### src/rtl/ram_access_ctrl.sv
// MEM-stage initiator for a word-addressed, async-read, level-write data RAM.
// Handles byte/half/word loads and stores, with read-modify-write for sub-word stores.
module ram_access_ctrl #(
  parameter int DEPTH = 2048,
  parameter int IDX_W = 11
) (
  input  logic        i_clk,
  input  logic        i_rst,
  input  logic        i_req_valid,
  output logic        o_req_ready,
  input  logic        i_req_we,
  input  logic [1:0]  i_req_size,
  input  logic        i_req_signed,
  input  logic [31:0] i_req_addr,
  input  logic [31:0] i_req_wdata,
  output logic        o_resp_valid,
  input  logic        i_resp_ready,
  output logic [31:0] o_resp_rdata,
  output logic        o_resp_err,
  output logic        o_ram_re,
  output logic [31:0] o_ram_raddr,
  input  logic [31:0] i_ram_rdata,
  output logic        o_ram_we,
  output logic [31:0] o_ram_waddr,
  output logic [31:0] o_ram_wdata
);

  localparam logic [32:0] ADDR_LIM = 33'(4 * DEPTH);

  typedef enum logic [2:0] {
    S_IDLE = 3'd0,
    S_RD   = 3'd1,
    S_RMWR = 3'd2,
    S_WR   = 3'd3,
    S_RMWW = 3'd4,
    S_RESP = 3'd5
  } state_t;

  state_t      r_state;
  state_t      w_state_nxt;

  logic [1:0]  r_size;
  logic [1:0]  r_lane;
  logic        r_signed;
  logic [31:0] r_wdata;
  logic        r_req_ready;
  logic        r_resp_valid;
  logic [31:0] r_resp_rdata;
  logic        r_resp_err;
  logic        r_ram_re;
  logic [31:0] r_ram_raddr;
  logic        r_ram_we;
  logic [31:0] r_ram_waddr;
  logic [31:0] r_ram_wdata;

  logic             w_accept;
  logic             w_req_err;
  logic [IDX_W-1:0] w_idx;
  logic [31:0]      w_idx_ext;
  logic             w_ram_re_nxt;
  logic             w_ram_we_nxt;
  logic             w_resp_valid_nxt;
  logic             w_req_ready_nxt;
  logic [31:0]      w_load_data;
  logic [31:0]      w_merged;

  // Selects the addressed lane(s) of a RAM word and sign/zero-extends them.
  function automatic logic [31:0] f_extract(input logic [31:0] word, input logic [1:0] size,
                                            input logic [1:0] lane, input logic sgn);
    logic [31:0] sh;
    sh = word >> {lane, 3'b000};
    case (size)
      2'd0:    f_extract = {{24{sgn & sh[7]}}, sh[7:0]};
      2'd1:    f_extract = {{16{sgn & sh[15]}}, sh[15:0]};
      default: f_extract = word;
    endcase
  endfunction

  function automatic logic [31:0] f_merge(input logic [31:0] old, input logic [31:0] wd,
                                          input logic [1:0] size, input logic [1:0] lane);
    logic [31:0] mask;
    case (size)
      2'd0:    mask = 32'h0000_00FF << {lane, 3'b000};
      2'd1:    mask = 32'h0000_FFFF << {lane, 3'b000};
      default: mask = 32'hFFFF_FFFF;
    endcase
    f_merge = (old & ~mask) | ((wd << {lane, 3'b000}) & mask);
  endfunction

  assign w_accept  = i_req_valid && (r_state == S_IDLE);
  assign w_idx     = i_req_addr[IDX_W+1:2];
  assign w_idx_ext = {{(32-IDX_W){1'b0}}, w_idx};
  assign w_req_err = ((i_req_size == 2'd1) && i_req_addr[0])
                  || ((i_req_size == 2'd2) && (i_req_addr[1:0] != 2'd0))
                  || (i_req_size == 2'd3)
                  || ({1'b0, i_req_addr} >= ADDR_LIM);

  always_ff @(posedge i_clk or posedge i_rst) begin
    if (i_rst) begin
      r_state <= S_IDLE;
    end else begin
      r_state <= w_state_nxt;
    end
  end

  always_comb begin
    w_state_nxt = r_state;
    case (r_state)
      S_IDLE: begin
        if (!w_accept)                 w_state_nxt = S_IDLE;
        else if (w_req_err)            w_state_nxt = S_RESP;
        else if (!i_req_we)            w_state_nxt = S_RD;
        else if (i_req_size == 2'd2)   w_state_nxt = S_WR;
        else                           w_state_nxt = S_RMWR;
      end
      S_RD:   w_state_nxt = S_RESP;
      S_RMWR: w_state_nxt = S_RMWW;
      S_WR:   w_state_nxt = S_RESP;
      S_RMWW: w_state_nxt = S_RESP;
      S_RESP: begin
        if (i_resp_ready) w_state_nxt = S_IDLE;
        else              w_state_nxt = S_RESP;
      end
      default: w_state_nxt = S_IDLE;
    endcase
  end

  // Outputs are decoded from the next state so every RAM strobe comes straight off a flop.
  always_comb begin
    w_ram_re_nxt     = (w_state_nxt == S_RD) || (w_state_nxt == S_RMWR);
    w_ram_we_nxt     = (w_state_nxt == S_WR) || (w_state_nxt == S_RMWW);
    w_resp_valid_nxt = (w_state_nxt == S_RESP);
    w_req_ready_nxt  = (w_state_nxt == S_IDLE);
    w_load_data      = f_extract(i_ram_rdata, r_size, r_lane, r_signed);
    w_merged         = f_merge(i_ram_rdata, r_wdata, r_size, r_lane);
  end

  always_ff @(posedge i_clk or posedge i_rst) begin
    if (i_rst) begin
      r_size       <= 2'd0;
      r_lane       <= 2'd0;
      r_signed     <= 1'b0;
      r_wdata      <= 32'd0;
      r_req_ready  <= 1'b1;
      r_resp_valid <= 1'b0;
      r_resp_rdata <= 32'd0;
      r_resp_err   <= 1'b0;
      r_ram_re     <= 1'b0;
      r_ram_raddr  <= 32'd0;
      r_ram_we     <= 1'b0;
      r_ram_waddr  <= 32'd0;
      r_ram_wdata  <= 32'd0;
    end else begin
      r_ram_re     <= w_ram_re_nxt;
      r_ram_we     <= w_ram_we_nxt;
      r_resp_valid <= w_resp_valid_nxt;
      r_req_ready  <= w_req_ready_nxt;
      if (w_accept) begin
        r_size       <= i_req_size;
        r_lane       <= i_req_addr[1:0];
        r_signed     <= i_req_signed;
        r_wdata      <= i_req_wdata;
        r_resp_err   <= w_req_err;
        r_resp_rdata <= 32'd0;
        r_ram_raddr  <= w_idx_ext;
      end
      // Write address/data move only on the edge that raises ram_we, then hold.
      if (w_accept && (w_state_nxt == S_WR)) begin
        r_ram_waddr <= w_idx_ext;
        r_ram_wdata <= i_req_wdata;
      end
      if (r_state == S_RMWR) begin
        r_ram_waddr <= r_ram_raddr;
        r_ram_wdata <= w_merged;
      end
      if (r_state == S_RD) begin
        r_resp_rdata <= w_load_data;
      end
    end
  end

  assign o_req_ready  = r_req_ready;
  assign o_resp_valid = r_resp_valid;
  assign o_resp_rdata = r_resp_rdata;
  assign o_resp_err   = r_resp_err;
  assign o_ram_re     = r_ram_re;
  assign o_ram_raddr  = r_ram_raddr;
  assign o_ram_we     = r_ram_we;
  assign o_ram_waddr  = r_ram_waddr;
  assign o_ram_wdata  = r_ram_wdata;

endmodule
### config.mk
export PLATFORM = ihp-sg13g2
export DESIGN_NAME = ram_access_ctrl
export DESIGN_NICKNAME = d
export VERILOG_FILES = /design/src/rtl/ram_access_ctrl.sv
export SDC_FILE = /design/constraint.sdc
export NUM_CORES = 1
export LEC_CHECK = 0
export ABC_AREA = 0
export BUFFER_PORTS_ARGS = -buffer_cell sg13g2_buf_4
export CORE_ASPECT_RATIO = 0.8
export CORE_UTILIZATION = 53
export DETAILED_ROUTE_END_ITERATION = 10
export PLACE_DENSITY = 0.89
export SLEW_MARGIN = 30
export SYNTH_ARGS = -nofsm -noshare
export SYNTH_HDL_FRONTEND = slang
export SYNTH_SLANG_ARGS = --single-unit
### constraint.sdc
create_clock -name i_clk -period 4 [get_ports i_clk]
set_input_delay 0.8 -clock i_clk [delete_from_list [all_inputs] [get_ports i_clk]]
set_output_delay 0.8 -clock i_clk [all_outputs]
set_load 0.02 [all_outputs]
-- Word level (Yosys, flattened, before mapping)
Index checks and enable logic that the tools add are counted.
- output and inout bits: 133
- register bits: 152
- logic and storage cells: 69
- input bits: 104
- magnitude comparators: 1
- shift-type cells: 4
- bitwise gates (word level): 6
- mux-type cells: 14
- reduce and logical (&&, ||, !) cells: 16
- eq/ne operators: 14
- operator list (operator ; count):
    two-way mux 32 bit ; 6
    case mux 32 bit (2 select lines) ; 2
    AND 32 bit ; 2
    greater-or-equal comparator 32 x 14 -> 1 bit (second input constant) ; 1
    inverter 32 bit ; 1
    bitwise OR 32 bit ; 1
    << shifter 16 x 5 -> 32 bit (first input constant) ; 1
    << shifter 32 x 5 -> 32 bit ; 1
    << shifter 8 x 5 -> 32 bit (first input constant) ; 1
    right shift 32 x 5 -> 16 bit ; 1
    equality test 3 x 2 -> 1 bit (second input constant) ; 4
    equality test 3 bit (second input constant) ; 4
    case mux 3 bit (4 select lines) ; 1
    two-way mux 3 bit ; 3
    equality test 3 x 1 -> 1 bit (second input constant) ; 2
    zero test 3 bit ; 2
    nonzero test 2 bit ; 3
    logical OR 1 bit ; 5
    equality test 2 x 1 -> 1 bit (second input constant) ; 2
    equality test 2 bit (second input constant) ; 2
    logical AND 1 bit ; 4
    OR reduction 3 bit ; 1
    AND 1 bit ; 2
    zero test 2 bit ; 1
    2 further kinds ; 2

-- Longest topological paths before layout
Gate-level depths: netlist (run 1).
- word-level depth: 12
- mapped depth: 8
- depth with buffers taken out: 5

-- Worst setup path after synthesis (run 1)
OpenSTA, ideal clock, no wires.
- kind: input port to flip-flop
- start point: in i_req_addr[29]
- end point: reg r_ram_waddr[0] (netlist: o_ram_waddr[0])
- data required time: 3.881 ns
- stages: 7
- setup time: 0.119 ns
- arrival: 1.766 ns
- buffers on the path: 2
- slack: 2.115 ns
- cells stage by stage: nor4_2 -> nand4_1 -> nor4_2 -> a21oi_2 -> buf_8 -> buf_8 -> mux2_1
- word-level cells in the longest chain between the ends: 8
- RTL lines (what ; RTL line ; RTL):
    start: declaration ; 14 ; input logic [31:0] i_req_addr,
    greater-or-equal comparator 32 x 14 -> 1 bit ; 96 ; || ({1'b0, i_req_addr} >= ADDR_LIM);
    logical OR 1 bit ; 96 ;
    two-way mux 3 bit ; 111 ; else if (w_req_err) w_state_nxt = S_RESP;
    two-way mux 3 bit ; 110 ; if (!w_accept) w_state_nxt = S_IDLE;
    case mux 3 bit (4 select lines) ; 108 ; case (r_state)
    equality test 3 x 2 -> 1 bit ; 168 ; if (w_accept && (w_state_nxt == S_WR)) begin
    logical AND 1 bit ; 168 ;
    nonzero test 2 bit (no source line) ; - ;
    end signal: assignment ; 169 ; r_ram_waddr <= w_idx_ext;
    end signal: assignment ; 173 ; r_ram_waddr <= r_ram_raddr;
    end: declaration ; 53 ; logic [31:0] r_ram_waddr;
Every way passes these cells.
A chain may end at the register's enable or synchronous reset.

-- Final worst setup path (run 1)
- start point: in i_req_addr[14]
- end point: reg r_ram_wdata[10] (netlist: o_ram_wdata[10])
- word-level cells in the longest chain between the ends: 8
- RTL lines (what ; RTL line ; RTL):
    greater-or-equal comparator 32 x 14 -> 1 bit ; 96 ;
    logical OR 1 bit ; 96 ;
    two-way mux 3 bit ; 111 ;
    two-way mux 3 bit ; 110 ;
    case mux 3 bit (4 select lines) ; 108 ;
    equality test 3 x 2 -> 1 bit ; 168 ;
    logical AND 1 bit ; 168 ;
    nonzero test 2 bit (no source line) ; - ;
    end signal: assignment ; 170 ; r_ram_wdata <= i_req_wdata;
    end signal: assignment ; 174 ; r_ram_wdata <= w_merged;
    end: declaration ; 54 ; logic [31:0] r_ram_wdata;
Every way passes these cells.

==> parameters.txt, run 1 <==
Parameter                              Value

Worst setup path
  Category of the critical setup timing path ... in -> reg
  Crit path max fanout ... 8
  Reg2reg setup slack ... between 2000 and 2500 ps
  Length in cells of the worst reg-to-reg path ... 8
  Launching element type of the critical path ... primary input
  Origin of the worst setup path ... i_req_addr[14]
  Critical path endpoint ... o_ram_wdata[10]
  Crit Reg-Reg Endpoint ... o_ram_wdata[10]
  Worst path required time ... 4250 ps
  Capturing element type of the critical path ... register
  Worst flop-to-flop path startpoint ... r_state[0]
  CP Data Arrival Time ... 2440 ps

Clock tree
  Max H-tree Level ... 5
  Clock-pin transition on the worst setup and hold timing paths ... roughly 20 ps
  Quantity of hold-fixing buffers added after cts ... 0
  Number of gates resized after CTS ... 0
  Clock tree root driver cell ... buf_8
  Clk sinks ... 131
  Clock Latency Late Sink ... 370 ps
  Number of setup buffers added after CTS ... 0
  CTS tree ... done
  Maximum buffer depth of the clock tree ... 3
  Clock buffer count from CTS ... 49

Route
  Number of iterations in the first detailed-routing pass ... 5
  Routed wire length ... 33100 um
  Total via count in the routed design ... 6330
  Post-detailed-route count of antenna-violating nets ... 0
  Metal4 WL post-DR ... 1720 um
  Metal3 Routed Length ... 15700 um
  Final routed wire length divided by cell count ... 32.9 um
  DRC violation count after routing ... 0
  Routed via count divided by cell count ... roughly 6.3
  Wire length on Metal2 ... 15600 um
  DR iter-0 viols ... 441

Logic synthesis
  Compound-Gate Fraction of Synth Area ... 0.128
  Dominant cells by area after synthesis ... dfrbpq_1 (49%), mux2_1 (16%), nand2_1 (5.1%)
  Commonest cells in the synthesized netlist ... dfrbpq_1 (131), mux2_1 (114), nand2_1 (92)
  Count of state elements after synthesis ... approximately 130
  Cell with the most instances after synthesis ... dfrbpq_1
  Largest family of logic cells by synthesized area ... multiplexers
  Top cell type by total area after synthesis ... dfrbpq_1
  Count of distinct cell types in the synthesized netlist ... 29
  Area fraction of the dominant cell type after synthesis ... 0.493
  Post-Syn Area ... 0.0130 mm2
  Sequential element share of the synthesized area ... 0.493
  Avg Synthesized Cell Area ... approximately 18 um2
  Simple-gate area share of the yosys netlist ... 0.130
  Synthesis warning total ... 1
  Top flip-flop cell by instance count after synthesis ... dfrbpq_1
  Xor and xnor area share after synthesis ... 0
  Synthesized instance count ... around 730
  Multiplexer share of the synthesized area ... 0.177

STA
  Post-Route Skew ... 14.6 ps
  Final TNS setup ... 0 ps
  Final period util ... 0.547
  Pins over their fanout limit ... 1
  Final count of negative-setup-slack endpoints ... 0
  Number of hold violations in the final report ... 0
  Minimum period implied by the final worst setup slack ... 2190 ps
  Unrepaired setup endpoints after global routing ... no
  Count of pins over their slew limit ... 0
  Maximum clock frequency ... 457 MHz
  Worst slew pin tran ... 682 ps
  Worst max-slew margin expressed relative to the limit ... 0.728

Die
  FP Rows ... 36
  Horizontal die dimension ... 210 um
  Die Ht ... about 180 um
  Die Footprint ... 0.0368 mm2
  Well Taps ... 0
  Core footprint ... 0.0238 mm2
  Initial core utilization ... 0.547
  I/O Pins ... roughly 240

Global route
  Via count of the first global-routing pass ... 6540
  Largest net degree at the start of global routing ... 17
  Initial antenna violation count ... 0
  Global router's overall resource usage ... 0.119
  First-pass GRT wire length ... 49400 um
  Sum of overflow across all layers after global routing ... 0

Final layout
  Fraction of layout cells with a size suffix above 1 ... 0.248
  Final core occ ... 0.737
  Number of antenna cells inserted ... 0
  Total Nets Final ... 1109
  Area growth from synthesis to layout ... 34.6%
  Non-Filler Cell Area, Final ... 0.0175 mm2

Power and ir drop
  Worst-case vdd ir drop ... 7.60 mV
  Power density cells ... 343 mW/mm2
  P_leak ... 0.561 uW

Min path
  HP Start ... o_resp_rdata[10]
  Hold crit path type ... reg -> reg
  Hold-critical path depth ... 2

Run status
  Violated checks ... fanout limit
  Run status ... finished with violations

Placement
  Placed inst area ... between 0.015 and 0.02 mm2
  Port bufs ... 194
  HPWL after DPL ... 26100 um
  Final Wtd Congestion ... 0.607

Flow run
  Maximum capacitance violations ... 0
metrics by stage:
step	power (uW)	setup slack [ps]	hold slack [ps]	cells
after floorplan	3670	753	262	769
after global placement	4250	1540	273	954
after detailed placement	4300	1480	278	954
after CTS	5980	1860	286	1006
after global routing	6260	1680	306	1006
final	6010	1810	286	1006
final cells by class:
| cell class | count | area (um2) |
|---|---|---|
| clock inverter | 3 | 16.3 |
| clock buffer | 49 | 1500 |
| tie | 42 | 305 |
| inverter | 30 | 163 |
| multi-input combinational | 468 | 5650 |
| timing repair buffer | 283 | 3460 |
| fill | 971 | 6260 |
| sequential | 131 | 6420 |
report_power, final:
part	switching, uW	total, uW	internal (uW)
clock network	473	1660	1180
logic	943	1800	853
registers	219	2550	2330
total	1630	6010	4370
placed cells by master (no fill, tap or decap), drive strengths merged, types with 22 or more instances in the layout:
cell / netlist / final
o21ai: 44 / 44
a21oi: 45 / 45
tielo: 1 / 42
a22oi: 30 / 30
mux2: 114 / 114
nand2: 92 / 92
a221oi: 22 / 22
inv: 30 / 33
dfrbpq: 131 / 131
buf: 98 / 332
worst min path at each step:
stage                  endpoint  slack, ps
5_1_grt             r_wdata[27]        310
4_1_cts             r_wdata[27]        290
2_1_floorplan       r_wdata[24]        260
3_5_place_dp        r_wdata[29]        280
3_3_place_gp        r_wdata[29]        270
6_report       o_resp_rdata[10]        290
sequential cells by signal (all words and copies together), names as in the netlist:
name	count
r_size	2
r_lane	2
o_ram_waddr	11
r_wdata	32
o_ram_re	1
r_signed	1
o_req_ready	1
o_resp_rdata	32
o_ram_wdata	32
o_ram_we	1
r_state	3
o_resp_err	1
o_resp_valid	1
o_ram_raddr	11
layer usage:
| metal | GRT usage | vias to the layer above | part of all wire |
|---|---|---|---|
| Metal4 | 0.00267 | 6 | 0.052 |
| Metal3 | 0.200 | 266 | 0.48 |
| Metal5 | 0 | - | 0.00051 |
| Metal2 | 0.283 | 2899 | 0.47 |
| Metal1 | - | 3159 | - |
cells by family (layout without fill, tap and decap cells):
family	Yosys count	count (layout)
flip-flops	131	131
AND/OR/NAND/NOR	191	191
buffers and inverters	128	365
AO/OA/AOI/OAI	157	157
other	1	42
multiplexers	120	120
critical path, stage by stage:
cell	delay, ps
buf_4	60
nor4_1	170
nand4_1	210
nor4_2	250
a21oi_2	190
buf_1	190
buf_1	180
buf_1	210
mux2_1	170
No activity file was read; power rests on OpenSTA's default activity.
==> inputs of run 2 (changes only) <==
ABC_AREA = 1   (was 0)
CORE_UTILIZATION = 49   (was 53)
PLACE_DENSITY = 0.86   (was 0.89)
clock period = 2 ns   (was 4 ns; I/O delays follow)
==> parameters.txt, run 2 <==
Parameter                              Value

Global route
  Global router's overall resource usage ... 0.111 (-0.00834)
  Sum of overflow across all layers after global routing ... 0 (unchanged)
  Via count of the first global-routing pass ... 7536 (+15%)
  First-pass GRT wire length ... 52800 um (+7.0%)
  Largest net degree at the start of global routing ... 17 (unchanged)
  Initial antenna violation count ... 0 (unchanged)

Route
  Final routed wire length divided by cell count ... 27.7 um (-16%)
  Number of iterations in the first detailed-routing pass ... 4 (-1)
  DRC violation count after routing ... 0 (unchanged)
  Routed via count divided by cell count ... 5.83 (-7.3%)
  Routed wire length ... 35400 um (+7.1%)
  Post-detailed-route count of antenna-violating nets ... 0 (unchanged)
  DR iter-0 viols ... 672 (+52%)
  Total via count in the routed design ... 7451 (+18%)

Worst setup path
  Capturing element type of the critical path ... register
  Slowest Stage Delay on Critical Path ... 320 ps (+70 ps)
  Cell with the largest stage delay on the worst path ... nor2_1
  Worst flop-to-flop path startpoint ... r_lane[1]
  Launching element type of the critical path ... register
  Sequence of cells on the critical path ... nor2_1 -> buf_1 -> buf_1 -> a22oi_1 -> a21oi_1 -> nor2_1 -> nor2_1 -> nand2_2 -> nand2_1
  Worst path required time ... 2240 ps (-2010 ps)
  Category of the critical setup timing path ... reg -> reg
  Most frequent cell on the critical path ... nor2_1
  Crit path max fanout ... 8 (unchanged)
  Reg2reg setup slack ... 370 ps (-1700 ps)
  Crit Reg-Reg Endpoint ... o_ram_wdata[31]
  Length in cells of the worst reg-to-reg path ... 9 (+1)
  CP Data Arrival Time ... 1870 ps (-570 ps)

STA
  Number of hold violations in the final report ... 0 (unchanged)
  Post-Route Skew ... 18.0 ps (+3.46 ps)
  Final-layout worst hold slack ... 226 ps (-59.7 ps)
  Final period util ... 0.813
  Maximum clock frequency ... 615 MHz
  Pins over their fanout limit ... 1 (unchanged)
  Unrepaired setup endpoints after global routing ... no
  Final count of negative-setup-slack endpoints ... 0 (unchanged)
  Worst slew pin tran ... 343 ps (-339 ps)
  Final TNS setup ... 0 ps (unchanged)
  Count of pins over their slew limit ... 0 (unchanged)
  Minimum period implied by the final worst setup slack ... 1630 ps
  Worst max-slew margin expressed relative to the limit ... 0.863 (+0.135)
  Final WS setup ... 374 ps (-1440 ps)

Clock tree
  Clock-pin transition on the worst setup and hold timing paths ... 20 ps (about the same)
  Number of gates resized after CTS ... 0 (unchanged)
  Clk sinks ... 131 (unchanged)
  Number of setup buffers added after CTS ... 0 (unchanged)
  Clock tree root driver cell ... buf_8
  CTS tree ... done
  Max H-tree Level ... 5 (unchanged)
  Maximum buffer depth of the clock tree ... 3 (unchanged)
  Quantity of hold-fixing buffers added after cts ... 0 (unchanged)
  Clock buffer count from CTS ... 49 (unchanged)
  Clock Latency Late Sink ... 370 ps (about the same)

Die
  Well Taps ... 0 (unchanged)
  Initial core utilization ... 0.504 (-0.0435)
  Die Ht ... 186 um (+6.2%)
  Horizontal die dimension ... 224 um (+6.5%)
  I/O Pins ... 237 (unchanged)
  Core footprint ... 0.0277 mm2 (+17%)
  FP Rows ... 39 (+8.3%)
  Die Footprint ... 0.0416 mm2 (+13%)

Run status
  Violated checks ... fanout limit
  Run status ... finished with violations

Placement
  Placed inst area ... 0.0168 mm2 (+5.1%)
  HPWL after DPL ... 28300 um (+8.2%)
  Port bufs ... 194 (unchanged)
  Placed cell count ... 1225 (+28%)
  Worst setup timing slack at the placement stage ... 253 ps (-1230 ps)
  Final Wtd Congestion ... 0.608 (about the same)

Min path
  Hold crit path type ... in -> reg
  HP Start ... i_req_addr[12]
  Hold-critical path depth ... 3 (+1)
  Terminating pin of the worst hold path ... o_ram_raddr[10]

Final layout
  Total Nets Final ... 1380 (+24%)
  Most frequent cells in the layout ... nand2_1 (212), buf_4 (194), dfrbpq_1 (131)
  Commonest non-fill, non-tap cell in the layout ... nand2_1
  Layout filler cell count ... 1374 (+42%)
  Number of antenna cells inserted ... 0 (unchanged)
  Fraction of layout cells with a size suffix above 1 ... 0.251 (+0.00307)
  Area growth from synthesis to layout ... 31.2%
  Final Instance Count excl. Fillers ... 1277 (+27%)
  Non-Filler Cell Area, Final ... 0.0183 mm2 (+4.7%)

Power and ir drop
  Power density cells ... 631 mW/mm2 (+84%)
  Worst-case vdd ir drop ... 13.0 mV (+71%)
  P_leak ... 0.739 uW (+32%)

Logic synthesis
  Commonest cells in the synthesized netlist ... nand2_1 (212), dfrbpq_1 (131), o21ai_1 (99)
  Count of state elements after synthesis ... 131 (unchanged)
  Count of distinct cell types in the synthesized netlist ... 29 (unchanged)
  Cell with the most instances after synthesis ... nand2_1
  Top flip-flop cell by instance count after synthesis ... dfrbpq_1
  Sequential element share of the synthesized area ... 0.459 (-0.0340)
  Compound-Gate Fraction of Synth Area ... 0.144 (+0.0156)
  Avg Synthesized Cell Area ... 14.2 um2 (-21%)
  Largest family of logic cells by synthesized area ... simple AND/OR/NAND/NOR gates
  Area fraction of the dominant cell type after synthesis ... 0.459 (-0.0340)
  Dominant cells by area after synthesis ... dfrbpq_1 (46%), nand2_1 (11%), o21ai_1 (6.4%)
  Synthesis warning total ... 1 (unchanged)
  Synthesized instance count ... 985 (+35%)
  Simple-gate area share of the yosys netlist ... 0.255 (+0.126)
  Post-Syn Area ... 0.0140 mm2 (+7.4%)
  Top cell type by total area after synthesis ... dfrbpq_1
  Xor and xnor area share after synthesis ... 0 (unchanged)
  Multiplexer share of the synthesized area ... 0.0208 (-0.156)

Flow run
  Maximum capacitance violations ... 0 (unchanged)
run 2: layer usage:
metal   wire, um  global-route usage  part of all wire
Metal2     17700               0.270              0.50
Metal5        36            0.000165            0.0010
Metal3     16300               0.182              0.46
Metal4      1370             0.00206             0.039
run 2: worst max-delay path by stage:
stage / start / end / slack (ps) / depth (start not counted)
after global routing: r_lane[1] / o_ram_wdata[31] / 280 / 9
after CTS: r_lane[1] / o_ram_wdata[31] / 450 / 9
after floorplan: i_rst / o_ram_raddr[0] / 250 / 1
final: r_lane[1] / o_ram_wdata[31] / 370 / 9
after global placement: i_req_addr[27] / o_ram_wdata[3] / 340 / 12
after detailed placement: i_req_addr[16] / o_ram_wdata[9] / 250 / 12
run 2: cell type report:
type	instances	area, um2	area share
Clock buffer	49	1500	0.0820
Sequential cell	131	6420	0.350
Multi-Input combinational cell	656	5870	0.320
Inverter	89	535	0.0292
Tie cell	42	305	0.0166
Clock inverter	3	16.3	0.000891
Timing Repair Buffer	307	3690	0.201
run 2: cell families (layout without fill, tap and decap cells):
group           count (synthesis)  in the layout
compound gates                208            208
other cells                     1             42
simple gates                  432            432
mux                            16             16
buf+inv                       197            448
flops                         131            131
run 2: worst max-delay path: cells and delay by family (launching register included):
kind,cells,cell delay [ps]
AO/OA/AOI/OAI,2,230
buffers and inverters,2,440
flip-flops,1,260
AND/OR/NAND/NOR,5,590
run 2: report_power, final:
| group | switching, uW | internal (uW) |
|---|---|---|
| clock network | 981 | 2370 |
| registers | 406 | 4610 |
| logic | 1890 | 1300 |
run 2: stage by stage:
step            util  power [uW]
6_report       0.661       11600
5_1_grt        0.661       12100
4_1_cts        0.661       11500
3_5_place_dp   0.606        8140
3_3_place_gp   0.606        8060
2_1_floorplan      -        7010
